`src/rtl/uart_pkg.sv`:
```
// Shared UART definitions: state encoding, parity modes and the parity helper.
// StBreak exists only when UART_TX_BREAK_EN is defined.
package uart_pkg;

    localparam int unsigned MAX_DATA_W = 9;

    localparam logic [1:0] PAR_NONE = 2'b00;
    localparam logic [1:0] PAR_EVEN = 2'b01;
    localparam logic [1:0] PAR_ODD  = 2'b10;

    typedef enum logic [2:0] {
`ifdef UART_TX_BREAK_EN
        StBreak  = 3'd5,
`endif
        StIdle   = 3'd0,
        StStart  = 3'd1,
        StData   = 3'd2,
        StParity = 3'd3,
        StStop   = 3'd4
    } tx_state_e;

    // Unused upper bits of data must be zero; they do not disturb the XOR.
    function automatic logic calc_parity(input logic [MAX_DATA_W-1:0] data,
                                         input logic [1:0]            mode);
        case (mode)
            PAR_EVEN: return ^data;
            PAR_ODD:  return ~^data;
            default:  return 1'b0;
        endcase
    endfunction

    function automatic logic parity_enabled(input logic [1:0] mode);
        return (mode == PAR_EVEN) || (mode == PAR_ODD);
    endfunction

endpackage

```
`src/rtl/uart_bit_timer.sv`:
```
// Bit-period counter: counts 0..CLKS_PER_BIT-1 while enabled, flags the last cycle.
// Shared between the UART transmitter and receiver.
module uart_bit_timer #(
    parameter int unsigned CLKS_PER_BIT = 16
) (
    input  logic clk,
    input  logic reset,
    input  logic en,
    input  logic clr,
    output logic tc
);
    localparam int unsigned CNT_W = (CLKS_PER_BIT > 1) ? $clog2(CLKS_PER_BIT) : 1;
    localparam logic [CNT_W-1:0] LAST = CNT_W'(CLKS_PER_BIT - 1);

    logic [CNT_W-1:0] cnt_q, cnt_d;

    always_comb begin
        cnt_d = cnt_q;
        if (clr) begin
            cnt_d = '0;
        end else if (en) begin
            cnt_d = (cnt_q == LAST) ? '0 : cnt_q + 1'b1;
        end
    end

    always_ff @(posedge clk or posedge reset) begin
        if (reset) begin
            cnt_q <= '0;
        end else begin
            cnt_q <= cnt_d;
        end
    end

    assign tc = en && !clr && (cnt_q == LAST);

endmodule

```
`src/rtl/uart_tx_param.sv`:
```
// Parametrised UART transmitter with valid/ready input, selectable parity and stop bits.
// Define UART_TX_BREAK_EN to add the tx_break input and the BREAK state.
module uart_tx_param
    import uart_pkg::*;
#(
    parameter int unsigned DATA_W       = 8,
    parameter int unsigned CLKS_PER_BIT = 16
) (
    input  logic              tx_clk,
    input  logic              reset,
    input  logic              tx_valid,
    input  logic [DATA_W-1:0] tx_data,
    input  logic [1:0]        parity_mode,
    input  logic              two_stop,
`ifdef UART_TX_BREAK_EN
    input  logic              tx_break,
`endif
    output logic              tx_ready,
    output logic              tx_busy,
    output logic              tx_done,
    output logic              tx_serial
);
    localparam int unsigned IDX_W = $clog2(DATA_W);
    localparam logic [IDX_W-1:0] LAST_IDX = IDX_W'(DATA_W - 1);

    tx_state_e         state_q, state_d;
    logic [DATA_W-1:0] shift_q, shift_d;
    logic [IDX_W-1:0]  idx_q, idx_d;
    logic              parity_q, parity_d;
    logic              par_en_q, par_en_d;
    logic              two_stop_q, two_stop_d;
    logic              stop2_q, stop2_d;
    logic              tx_serial_d;
    logic              timer_en;
    logic              bit_end;
    logic              accept;
`ifdef UART_TX_BREAK_EN
    logic              brk_mark_q, brk_mark_d;
`endif

    // A pending break wins over a pending word, so ready drops while break is asserted.
`ifdef UART_TX_BREAK_EN
    assign tx_ready = (state_q == StIdle) && !tx_break;
`else
    assign tx_ready = (state_q == StIdle);
`endif
    assign tx_busy = (state_q != StIdle);
    assign accept  = tx_valid && tx_ready;

    always_comb begin
        timer_en = 1'b0;
        case (state_q)
            StStart, StData, StParity, StStop: timer_en = 1'b1;
`ifdef UART_TX_BREAK_EN
            StBreak: timer_en = brk_mark_q;
`endif
            default: timer_en = 1'b0;
        endcase
    end

    uart_bit_timer #(
        .CLKS_PER_BIT(CLKS_PER_BIT)
    ) u_bit_timer (
        .clk  (tx_clk),
        .reset(reset),
        .en   (timer_en),
        .clr  (!timer_en),
        .tc   (bit_end)
    );

    always_comb begin
        state_d    = state_q;
        shift_d    = shift_q;
        idx_d      = idx_q;
        parity_d   = parity_q;
        par_en_d   = par_en_q;
        two_stop_d = two_stop_q;
        stop2_d    = stop2_q;
`ifdef UART_TX_BREAK_EN
        brk_mark_d = brk_mark_q;
`endif
        tx_done    = 1'b0;

        case (state_q)
            StIdle: begin
                if (accept) begin
                    state_d    = StStart;
                    shift_d    = tx_data;
                    idx_d      = '0;
                    parity_d   = calc_parity(MAX_DATA_W'(tx_data), parity_mode);
                    par_en_d   = parity_enabled(parity_mode);
                    two_stop_d = two_stop;
                    stop2_d    = 1'b0;
                end
`ifdef UART_TX_BREAK_EN
                else if (tx_break) begin
                    state_d    = StBreak;
                    brk_mark_d = 1'b0;
                end
`endif
            end
            StStart: begin
                if (bit_end) state_d = StData;
            end
            StData: begin
                if (bit_end) begin
                    shift_d = shift_q >> 1;
                    if (idx_q == LAST_IDX) begin
                        state_d = par_en_q ? StParity : StStop;
                    end else begin
                        idx_d = idx_q + 1'b1;
                    end
                end
            end
            StParity: begin
                if (bit_end) state_d = StStop;
            end
            StStop: begin
                if (bit_end) begin
                    if (two_stop_q && !stop2_q) begin
                        stop2_d = 1'b1;
                    end else begin
                        tx_done = 1'b1;
                        state_d = StIdle;
                    end
                end
            end
`ifdef UART_TX_BREAK_EN
            // Hold low while break is asserted, then one bit time of mark before idle.
            StBreak: begin
                if (!brk_mark_q) begin
                    if (!tx_break) brk_mark_d = 1'b1;
                end else if (bit_end) begin
                    brk_mark_d = 1'b0;
                    state_d    = StIdle;
                end
            end
`endif
            default: state_d = StIdle;
        endcase

        // Line is registered and derived from the next state so it changes on the same edge.
        case (state_d)
            StStart:  tx_serial_d = 1'b0;
            StData:   tx_serial_d = shift_d[0];
            StParity: tx_serial_d = parity_d;
`ifdef UART_TX_BREAK_EN
            StBreak:  tx_serial_d = brk_mark_d;
`endif
            default:  tx_serial_d = 1'b1;
        endcase
    end

    always_ff @(posedge tx_clk or posedge reset) begin
        if (reset) begin
            state_q    <= StIdle;
            shift_q    <= '0;
            idx_q      <= '0;
            parity_q   <= 1'b0;
            par_en_q   <= 1'b0;
            two_stop_q <= 1'b0;
            stop2_q    <= 1'b0;
            tx_serial  <= 1'b1;
`ifdef UART_TX_BREAK_EN
            brk_mark_q <= 1'b0;
`endif
        end else begin
            state_q    <= state_d;
            shift_q    <= shift_d;
            idx_q      <= idx_d;
            parity_q   <= parity_d;
            par_en_q   <= par_en_d;
            two_stop_q <= two_stop_d;
            stop2_q    <= stop2_d;
            tx_serial  <= tx_serial_d;
`ifdef UART_TX_BREAK_EN
            brk_mark_q <= brk_mark_d;
`endif
        end
    end

endmodule

```
`config.mk`:
```
export PLATFORM = ihp-sg13g2
export DESIGN_NAME = uart_tx_param
export DESIGN_NICKNAME = d
export VERILOG_FILES = /design/src/rtl/uart_pkg.sv /design/src/rtl/uart_bit_timer.sv /design/src/rtl/uart_tx_param.sv
export SDC_FILE = /design/constraint.sdc
export NUM_CORES = 1
export LEC_CHECK = 0
export BUFFER_PORTS_ARGS = -buffer_cell sg13g2_buf_2
export CORE_MARGIN = 30
export CORE_UTILIZATION = 55
export DETAILED_ROUTE_END_ITERATION = 12
export PLACE_DENSITY = 0.89
export SLEW_MARGIN = 20
export SYNTH_ARGS = -nofsm -noshare
export SYNTH_HDL_FRONTEND = slang
export SYNTH_HIERARCHICAL = 1
export SYNTH_SLANG_ARGS = --single-unit
```
`constraint.sdc`:
```
create_clock -name tx_clk -period 2.21 [get_ports tx_clk]
set_input_delay 0.1105 -clock tx_clk [delete_from_list [all_inputs] [get_ports tx_clk]]
set_output_delay 0.1105 -clock tx_clk [all_outputs]
set_load 0.01 [all_outputs]
```
; Word level (Yosys, flattened, before mapping)
; Index checks and enable logic that the tools add are counted.
[word_totals]
regBits = 23
input_bits = 14
out_inout_bits = 4
word_cells = 74
[op_classes]
n_addsub = 2
eq_ne = 16
n_mux = 30
n_reduce_logical = 16
[op_table]
columns = cell, count
row1 = 2-to-1 mux 3 bit, 11
row2 = 2-to-1 mux 8 bit, 2
row3 = one-hot mux 8 bit (2 select lines), 1
row4 = one-hot mux 3 bit (5 select lines), 1
row5 = "equality test 3 x 2 -> 1 bit, second input constant", 4
row6 = 2-to-1 mux 1 bit, 9
row7 = XNOR reduction 9 bit, 1
row8 = XOR reduction 9 bit, 1
row9 = 2-to-1 mux 4 bit, 2
row10 = "!= test 2 bit, second input constant", 4
row11 = AND reduction 4 bit, 2
row12 = "equality test 3 x 1 -> 1 bit, second input constant", 2
row13 = "equality test 3 bit, second input constant", 2
row14 = one-hot mux 3 bit (2 select lines), 1
row15 = "adder 4 x 1 -> 4 bit, second input constant", 1
row16 = "equality test 4 bit, second input constant", 1
row17 = one-hot mux 1 bit (2 select lines), 2
row18 = nonzero test 2 bit, 2
row19 = OR reduction 4 bit, 1
row20 = "adder 3 x 1 -> 3 bit, second input constant", 1
row21 = logical AND 1 bit, 3
row22 = zero test 3 bit, 1
row23 = one-hot mux 1 bit (3 select lines), 1
row24 = AND reduction 3 bit, 1
row25 = other kinds (7), 7

; Longest topological paths before layout
; Gate-level depths: netlist of the first run.
[depth]
ltp_word = 8
depth_mapped = 10
depth_no_buf = 9

; Hierarchy
; Netlist of the first run, hierarchy kept.
[by_module_without_submodules]
columns = module, n_inst, cells_each, area_each_um2
row1 = uart_tx_param, 1, 110, 1808.6
row2 = uart_bit_timer, 1, 18, 332.0

; Worst setup path after synthesis of the first run
; No wires, ideal clock.
[synth_path]
path_type = reg2reg
startpoint = register state_q[0]
endpoint = register tx_serial
setup_ps = 122
arrival_ps = 1544
path_slack_ps = 544
stages_incl_launch_ff = 9
path_buffers = 0
path_cell_list = dfrbpq_1 -> nor2_1 -> xnor2_1 -> nand3_1 -> nor3_1 -> and2_2 -> nand4_1 -> a221oi_1 -> mux2_1
[synth_via]
elab_chain_cells = 8
elab_cells_between_ends = 26
cone_classes = 7 x eq/ne / 15 x mux / 4 x reduce/logical
[synth_rtl]
columns = item, line
row1 = start: declaration, uart_tx_param.sv:26  ; tx_state_e state_q, state_d;
row2 = start signal: assignment, uart_tx_param.sv:156  ; state_q <= StIdle;
row3 = start signal: assignment, uart_tx_param.sv:168  ; state_q <= state_d;
row4 = "equality test 3 bit, or another cell as far along", uart_tx_param.sv:52  ; case (state_q)
row5 = OR reduction 4 bit *, uart_tx_param.sv:52
row6 = 2-to-1 mux 1 bit *, uart_tx_param.sv:52
row7 = net timer_en, uart_tx_param.sv:34  ; logic timer_en;
row8 = logical AND 1 bit *, uart_bit_timer.sv:34  ; assign tc = en && !clr && (cnt_q == LAST);
row9 = net bit_end, uart_tx_param.sv:35  ; logic bit_end;
row10 = "2-to-1 mux 3 bit, on equally long branches", --
row11 = one-hot mux 3 bit (5 select lines) *, uart_tx_param.sv:84  ; case (state_q)
row12 = net state_d[0], uart_tx_param.sv:26
row13 = equality test 3 x 2 -> 1 bit / equality test 3 x 1 -> 1 bit (equally long branches), uart_tx_param.sv:143  ; case (state_d)
row14 = one-hot mux 1 bit (3 select lines) *, uart_tx_param.sv:143
row15 = end signal: assignment, uart_tx_param.sv:175  ; tx_serial <= tx_serial_d;
row16 = end: declaration, uart_tx_param.sv:21  ; output logic tx_serial
; The timed path passes the listed nets; every way through them passes the cells marked *. The select of a mux whose other input is x is not followed.
; A chain may end at the register's enable or synchronous reset.

; Final worst setup path of the first run
[layout_path]
startpoint = register state_q[0]
endpoint = register tx_serial
[layout_via]
elab_chain_cells = 8
elab_cells_between_ends = 26
cone_classes = 7 x eq/ne / 15 x mux / 4 x reduce/logical
[layout_rtl]
columns = item, line
row1 = "equality test 3 bit, or another cell as far along", uart_tx_param.sv:52
row2 = OR reduction 4 bit *, uart_tx_param.sv:52
row3 = 2-to-1 mux 1 bit *, uart_tx_param.sv:52
row4 = net timer_en, uart_tx_param.sv:34
row5 = logical AND 1 bit *, uart_bit_timer.sv:34
row6 = net bit_end, uart_tx_param.sv:35
row7 = "2-to-1 mux 3 bit, on equally long branches", --
row8 = one-hot mux 3 bit (5 select lines), uart_tx_param.sv:84
row9 = equality test 3 x 2 -> 1 bit / equality test 3 x 1 -> 1 bit (equally long branches), uart_tx_param.sv:143
row10 = one-hot mux 1 bit (3 select lines) *, uart_tx_param.sv:143
; Marked as above.

==> flow_metrics.tcl, run 1 <==
set metrics [dict create \
    status "finished clean" \
    row_count 16 \
    antenna_found_initial 0 \
    final_max_slew_viol_count 0 \
    synthFlopType "dfrbpq_1" \
    syn_nets 142 \
    post_cts.resized_instances 0 \
    vias 956 \
    leakagePower_uw 0.102 \
    final_antenna_net_count 0 \
    remaining_drc_errors 0 \
    end_kind "flop" \
    cts_max_path_buffers 2 \
    synth-simple-area-share_pct 21.0 \
    viasPerCell 6.29 \
    hp-class "input pin to flop" \
    syn_area_um2 2140 \
    grt_usage_pct 3.74 \
    r2r-start "state_q[0]" \
    fin_crit_sh_pct 82.7 \
    numCtsBuffers 5 \
    firstDrtPassIters 4 \
    pre_cts_slack_ps 423 \
    ys_warn_count 4 \
    cts_tree "done" \
    setup_slack_ps 383 \
    gr-total-overflow 0 \
    crit_start "state_q[0]" \
    grt_pass1_vias 942 \
    ctsHoldBuffers 0 \
    yosysSeqAreaShare_pct 52.6 \
    postCtsSetupBuffers 0 \
    arrival_ps 1910 \
    die_area_um2 15000 \
    p_per_area_nw_per_um2 305 \
    setup_tns_ps 0 \
    antenna_cells 0 \
    drv_cap 0 \
    yosysUniqueCellTypes 25 \
    final.setup_skew_ps 7.06 \
    crit_fanout 8 \
    die_w_um 122 \
    grt_max_degree 9 \
    required_ps 2290 \
    initial_core_util_pct 57.2 \
    fin_crit_ps 1830 \
    avgSynthCellArea_um2 16.7 \
    fmax_mhz 547 \
    rsz0062_at_grt "no" \
    worst_pin_slew_ps 325 \
    grt_pass1_wl_mm 5.95 \
    n_fill_cell 192 \
    drive_gt1_share_pct 16.4 \
    hold_viol 0 \
    holdCritStartpoint "two_stop" \
    cts-root-buf "buf_2" \
    first_iter_violations 69 \
    clk_pin_slew_ps 60 \
    die_y_um 122 \
    utilization_pct 62.1 \
    core_area_um2 3740 \
    synth-compound-area-share_pct 11.6 \
    nets 167 \
    cts.sinks 23 \
    synthXorXnorAreaFrac_pct 8.14 \
    io_pins 18 \
    irDropWorstVdd_mv 1.81 \
    h-tree-depth 2 \
    hpwl_mm 3.11 \
    io_buffers 17 \
    path_class "flop to flop" \
    slew_headroom_pct 87.0 \
    synthCells 128 \
    synth_seq_cells 23 \
    synthMuxAreaShare_pct 1.70 \
    n_tap_cell 0 \
    critPathLaunchType "flop" \
    synth_comb_area_leader "simple AND/OR/NAND/NOR gates" \
    wl_per_cell_um 25.1 \
    wirelength_mm 3.82 \
    drv_fanout 0 \
    setup_viol 0 \
    place_congestion 0.524 \
    clock_latency_ps 200 \
    syn2layout_area_growth_pct 8.64 \
]
## stage by stage
stage | total power [uW] | cell area (um2) | hold WS [ps] | std cells
6_report | 708 | 2330 | 69.9 | 152
5_1_grt | 725 | 2330 | 51.4 | 152
4_1_cts | 712 | 2330 | 62.4 | 152
3_5_place_dp | 588 | 2280 | 279 | 146
3_3_place_gp | 585 | 2280 | 275 | 146
2_1_floorplan | 572 | 2140 | 206 | 128
## routing by layer
metal   vias up  GRT usage [%]  wire, um
Metal2      440           9.47      1970
Metal3       24           5.91      1750
Metal5        -              0         0
Metal1      492              -         -
Metal4        0              0        98
## sequential cells by signal, indices dropped and copies added, names as in the netlist
name,cells
shift_q,8
parity_q,1
u_bit_timer/cnt_q,4
state_q,3
stop2_q,1
two_stop_q,1
tx_serial,1
idx_q,3
par_en_q,1
## worst max-delay path, cell delays in order, from the launching register on
cell and delay (ps):
dfrbpq_1 250, nor2_1 170, xnor2_1 250, nand3_1 170
nor3_1 160, and2_2 170, a22oi_1 210, nand2_1 110
and3_1 130, mux2_1 100
## logic make-up after synthesis
group	after synthesis
simple gates	54
xor+xnor	12
flops	23
compound gates	24
mux	2
buf+inv	13
## power by group
group / internal [uW] / switching (uW)
registers: 541 / 0
logic: 18.8 / 18.3
clock network: 46.6 / 84.0
## cell usage after synthesis, types with 2 or more instances
cell type / count / area share (%)
and2_2: 2 / 1.0
inv_1: 9 / 2.3
nand4_1: 2 / 1.0
mux2_1: 2 / 1.7
nand2_1: 24 / 8.1
nand2b_1: 4 / 1.7
buf_2: 2 / 0.85
a221oi_1: 2 / 1.4
and2_1: 4 / 1.7
xnor2_1: 9 / 6.1
xor2_1: 3 / 2.0
a22oi_1: 9 / 4.6
a21oi_1: 6 / 2.5
nor2_1: 10 / 3.4
o21ai_1: 6 / 2.5
dfrbpq_1: 23 / 53
nand3_1: 3 / 1.3
## worst paths after layout
check	to	slack, ps	cells past startpoint
min reg2reg	shift_q[6]	300	2
max	tx_serial	380	9
min in group asynchronous	u_bit_timer/cnt_q[3]	200	2
min	two_stop_q	70	3
max reg2reg	tx_serial	380	9
max in group asynchronous	shift_q[2]	1700	3
## layout by cell type, fill, tap and decap left out, drive strengths merged
master  Yosys  layout
a22oi       9       9
a21o        1       1
nand4       2       2
a221oi      2       2
nor2       10      10
nand3       3       3
nor3        2       2
mux2        2       2
inv         9      10
nor2b       1       1
nand3b      1       1
dfrbpq     23      23
nand2b      4       4
xor2        3       3
and3        1       1
buf         4      27
nand2      24      24
o21ai       6       6
and2        6       6
a21oi       6       6
xnor2       9       9
## final cells by class
class	instances	area [um2]	share of cell area, %
repair buffers	22	191	8.19
clock inverters	1	5.44	0.234
inverters	9	49.0	2.11
clock buffers	5	45.4	1.95
flip-flops and latches	23	1130	48.4
multi-input cells	92	909	39.1
No activity file was read; power rests on OpenSTA's default activity.
==> run 2: changes to the inputs <==
Clock period 2.21 ns to 1.9 ns, I/O delays scaled along.
==> flow_metrics.tcl, run 2 (same netlist as run 1, synthesis figures left out) <==
set metrics [dict create \
    status "finished clean" \
    irDropWorstVdd_mv 6.40 \
    initial_core_util_pct 57.2 \
    wl_metal4_um 185 \
    h-tree-depth 2 \
    final_max_slew_viol_count 0 \
    combPwrFrac_pct 5.1 \
    setup_viol 0 \
    wl_metal3_mm 1.74 \
    hp-class "input pin to flop" \
    leakagePower_uw 0.0989 \
    layout.cells.non_filler 154 \
    drv_cap 0 \
    final.setup_skew_ps 6.68 \
    end_kind "flop" \
    cts_tree "done" \
    numCtsBuffers 5 \
    grt_pass1_vias 964 \
    fin_crit_ps 1770 \
    hold_ws_ps 68.2 \
    drv_fanout 0 \
    die_y_um 122 \
    antenna_found_initial 0 \
    cts_max_path_buffers 2 \
    hold_viol 0 \
    syn2layout_area_growth_pct 9.49 \
    crit_fanout 7 \
    n_fill_cell 197 \
    dp_cells 147 \
    required_ps 1980 \
    cts-root-buf "buf_2" \
    clk_pin_slew_ps 60 \
    wirelength_mm 3.87 \
    p_total_uw 822 \
    grt_max_degree 9 \
    remaining_drc_errors 0 \
    critPathLaunchType "flop" \
    die_area_um2 15000 \
    sw_frac_of_total_pct 14.3 \
    fin_area_um2 2340 \
    grt_usage_pct 3.78 \
    nets 169 \
    fmax_mhz 564 \
    arrival_ps 1850 \
    internal_power_uw 705 \
    worst_pin_slew_ps 216 \
    largest_register_ffs 8 \
    p_per_area_nw_per_um2 351 \
    core_area_um2 3740 \
    path_class "flop to flop" \
    antenna_cells 0 \
    die_w_um 122 \
    cts.sinks 23 \
    first_iter_violations 54 \
    clkPwrFrac_pct 18.5 \
    wl_metal2_mm 1.94 \
    multi_input_area_um2 913 \
    slew_headroom_pct 91.4 \
    mostFrequentLayoutCells "24 x nand2_1, 23 x dfrbpq_1, 22 x buf_2, 10 x inv_1" \
    place_congestion 0.523 \
    firstDrtPassIters 4 \
    io_buffers 17 \
    ctsHoldBuffers 0 \
    row_count 16 \
    placed_area_um2 2280 \
    fin_crit_sh_pct 93.3 \
    clock_latency_ps 200 \
    final_antenna_net_count 0 \
    wl_per_cell_um 25.1 \
    hpwl_mm 3.02 \
    drive_gt1_share_pct 16.9 \
    vias 997 \
    ff_latch_area_um2 1130 \
    regMostFlops "shift_q" \
    io_pins 18 \
    p_sw_uw 118 \
    grt_pass1_wl_mm 5.99 \
    final_common_cell "nand2_1" \
    viasPerCell 6.47 \
    n_tap_cell 0 \
    largestRegisters "shift_q x8, u_bit_timer/cnt_q x4" \
    gr-total-overflow 0 \
    pwr-share-seq_pct 76.4 \
]
-- run 2: routing by layer --
| metal | global-route usage (%) | share of wire, % | vias to the layer above |
|---|---|---|---|
| Metal1 | - | - | 500 |
| Metal2 | 9.21 | 50 | 456 |
| Metal3 | 5.86 | 45 | 41 |
| Metal4 | 0.483 | 4.8 | 0 |
| Metal5 | 0 | 0 | - |
-- run 2: power by group through the flow --
| stage | clock [uW] | combinational (uW) | sequential (uW) |
|---|---|---|---|
| after floorplan | 0 | 25.2 | 640 |
| after global placement | 0 | 40.2 | 640 |
| after CTS | 155 | 41.8 | 628 |
| after detailed placement | 0 | 41.6 | 640 |
| final | 152 | 41.6 | 629 |
| after global routing | 167 | 46.5 | 627 |
-- run 2: layout make-up --
cell class	instances	share of cell area, %
timing repair buffer	24	8.75
sequential	23	48.1
clock buffer	5	1.93
inverter	9	2.09
multi-input combinational	92	38.9
clock inverter	1	0.232
-- run 2: worst max-delay path: stages, from the launching register on --
cell and delay (ps):
dfrbpq_1 260, nor2_2 120, xnor2_1 210, nand3_1 180
nor3_1 170, buf_1 150, nand2_1 70, a221oi_1 220
and3_1 180, mux2_1 100
-- run 2: metrics by stage --
| step | setup WS (ps) | util [%] | setup TNS, ps |
|---|---|---|---|
| 2_1_floorplan | 234 | - | 0 |
| 3_3_place_gp | 242 | 60.9 | 0 |
| 3_5_place_dp | 126 | 60.9 | 0 |
| 4_1_cts | 82.2 | 62.3 | 0 |
| 5_1_grt | -1.06 | 62.6 | -1.06 |
| 6_report | 127 | 62.6 | 0 |
-- run 2: what timing repair did --
action / CTS / global route
setup buffers: 0 / 1
setup endpoints to repair: 0 / 7
resized for setup: 0 / 1
-- run 2: path summary, 6_finish.rpt --
| check | slack (ps) | endpoint | depth (start not counted) | start |
|---|---|---|---|---|
| min | 70 | two_stop_q | 3 | two_stop |
| max | 130 | tx_serial | 9 | state_q[0] |
| min in group asynchronous | 180 | u_bit_timer/cnt_q[2] | 2 | reset |
| min reg2reg | 300 | shift_q[2] | 2 | shift_q[2] |
| max in group asynchronous | 1340 | tx_serial | 3 | reset |
| max reg2reg | 130 | tx_serial | 9 | state_q[0] |
==> run 3: changes to the inputs <==
Settings changed: CORE_MARGIN 30 to 20.
==> flow_metrics.tcl, run 3 (same netlist as run 1, synthesis figures left out) <==
set metrics [dict create \
    end_kind "flop" \
    fin_crit_ps 1720 \
    largestRegisters "shift_q x8, u_bit_timer/cnt_q x4" \
    final_max_slew_viol_count 0 \
    irDropWorstVdd_mv 1.99 \
    metal2_usage_pct 13.1 \
    hold_viol 0 \
    first_iter_violations 92 \
    cts_tree "done" \
    place_congestion 0.554 \
    row_count 15 \
    p_per_area_nw_per_um2 349 \
    syn2layout_area_growth_pct 9.83 \
    die_y_um 102 \
    cpPeakStageDelay_ps 250 \
    cts-root-buf "buf_2" \
    worst_pin_slew_ps 215 \
    grt_pass1_vias 954 \
    crit_start "state_q[0]" \
    regMostFlops "shift_q" \
    wirelength_mm 3.48 \
    nets 170 \
    slowest_stage "dfrbpq_1" \
    hp-class "input pin to flop" \
    drv_fanout 0 \
    cts.sinks 23 \
    path_class "flop to flop" \
    setup_tns_ps 0 \
    wl_metal2_mm 1.85 \
    busiest_layer "Metal2" \
    final_antenna_net_count 0 \
    fmax_mhz 582 \
    hpwl_mm 2.84 \
    clock_latency_ps 200 \
    core_area_um2 3510 \
    ff_latch_area_um2 1130 \
    grt_use_metal3_pct 7.80 \
    n_fill_cell 170 \
    r2r-start "state_q[0]" \
    required_ps 1980 \
    final_common_cell "nand2_1" \
    initial_core_util_pct 61.0 \
    largest_register_ffs 8 \
    slew_headroom_pct 91.4 \
    io_buffers 17 \
    fin_crit_sh_pct 90.4 \
    utilization_pct 67.0 \
    drive_gt1_share_pct 16.8 \
    ctsHoldBuffers 0 \
    antenna_cells 0 \
    multi_input_area_um2 913 \
    die_area_um2 10500 \
    grt_max_degree 9 \
    n_tap_cell 0 \
    firstDrtPassIters 4 \
    numCtsBuffers 5 \
    clk_pin_slew_ps 60 \
    use_metal4_pct 0 \
    leakagePower_uw 0.0855 \
    arrival_ps 1800 \
    rsz0062_at_grt "no" \
    drv_cap 0 \
    holdCritStartpoint "two_stop" \
    grt_usage_pct 5.06 \
    die_w_um 102 \
    status "finished clean" \
    cp_cell_sequence "nor2_2, xnor2_1, nand3_1, nor3_1, and2_2, nand4_1, a221oi_1, mux2_1" \
    io_pins 18 \
    p_total_uw 821 \
    viasPerCell 5.89 \
    h-tree-depth 2 \
    cts_max_path_buffers 2 \
    wl_per_cell_um 22.5 \
    antenna_found_initial 0 \
    cp_top_family "simple AND/OR/NAND/NOR gates" \
    critPathBufInv 0 \
    mostFrequentLayoutCells "24 x nand2_1, 23 x dfrbpq_1, 22 x buf_2, 10 x inv_1" \
    wl_metal3_mm 1.53 \
    gr-total-overflow 0 \
    vias 913 \
    critPathLaunchType "flop" \
    setup_viol 0 \
    grt_pass1_wl_mm 5.95 \
    final.setup_skew_ps 6.21 \
    crit_fanout 7 \
    remaining_drc_errors 0 \
    wl_metal4_um 101 \
]
==> run 3: changes by cell type in the layout (fill, tap and decap cells not counted), sizes merged <==
cell and change:
buf +1
==> run 3: path summary, 6_finish.rpt <==
kind	to	slack (ps)	cells after the start
max	tx_serial	180	8
min	two_stop_q	60	3
max reg2reg	tx_serial	180	8
min reg2reg	shift_q[6]	300	2
max in group asynchronous	idx_q[2]	1400	3
min in group asynchronous	u_bit_timer/cnt_q[1]	180	2
==> run 3: worst reg2reg max path: stages (launching register included) <==
cell	delay [ps]
dfrbpq_1	250
nor2_2	120
xnor2_1	190
nand3_1	170
nor3_1	160
and2_2	170
nand4_1	130
a221oi_1	220
mux2_1	210
==> run 3: power by group <==
| group | total [uW] | switching, uW | internal, uW |
|---|---|---|---|
| clock network | 151 | 96.3 | 54.2 |
| logic | 42.1 | 20.2 | 21.9 |
| registers | 629 | 0 | 629 |
==> run 3: area by class of cell <==
type	instances	area share, %
Inverter	9	2.08
Sequential cell	23	47.9
Clock buffer	5	1.93
Timing Repair Buffer	25	9.03
Multi-Input combinational cell	92	38.8
Clock inverter	1	0.231
==> run 3: layer usage <==
metal	share of wire (%)	up-vias
Metal5	0	-
Metal4	2.9	0
Metal3	44	19
Metal2	53	395
Metal1	-	499
==> run 3: per-stage QoR <==
stage	instances	hold WS (ps)	setup WS, ps	instance area, um2
finish	155	60.6	182	2350
global route	155	52.4	12.5	2350
CTS	153	52.6	82.5	2330
detailed placement	147	262	104	2280
global placement	147	258	251	2280
floorplan	128	191	234	2140
==> run 3: repair_timing <==
action	CTS	global route
endpoints found under the hold margin	0	0
endpoints found under the setup margin	0	5
resized for setup	0	1
setup buffers	0	2
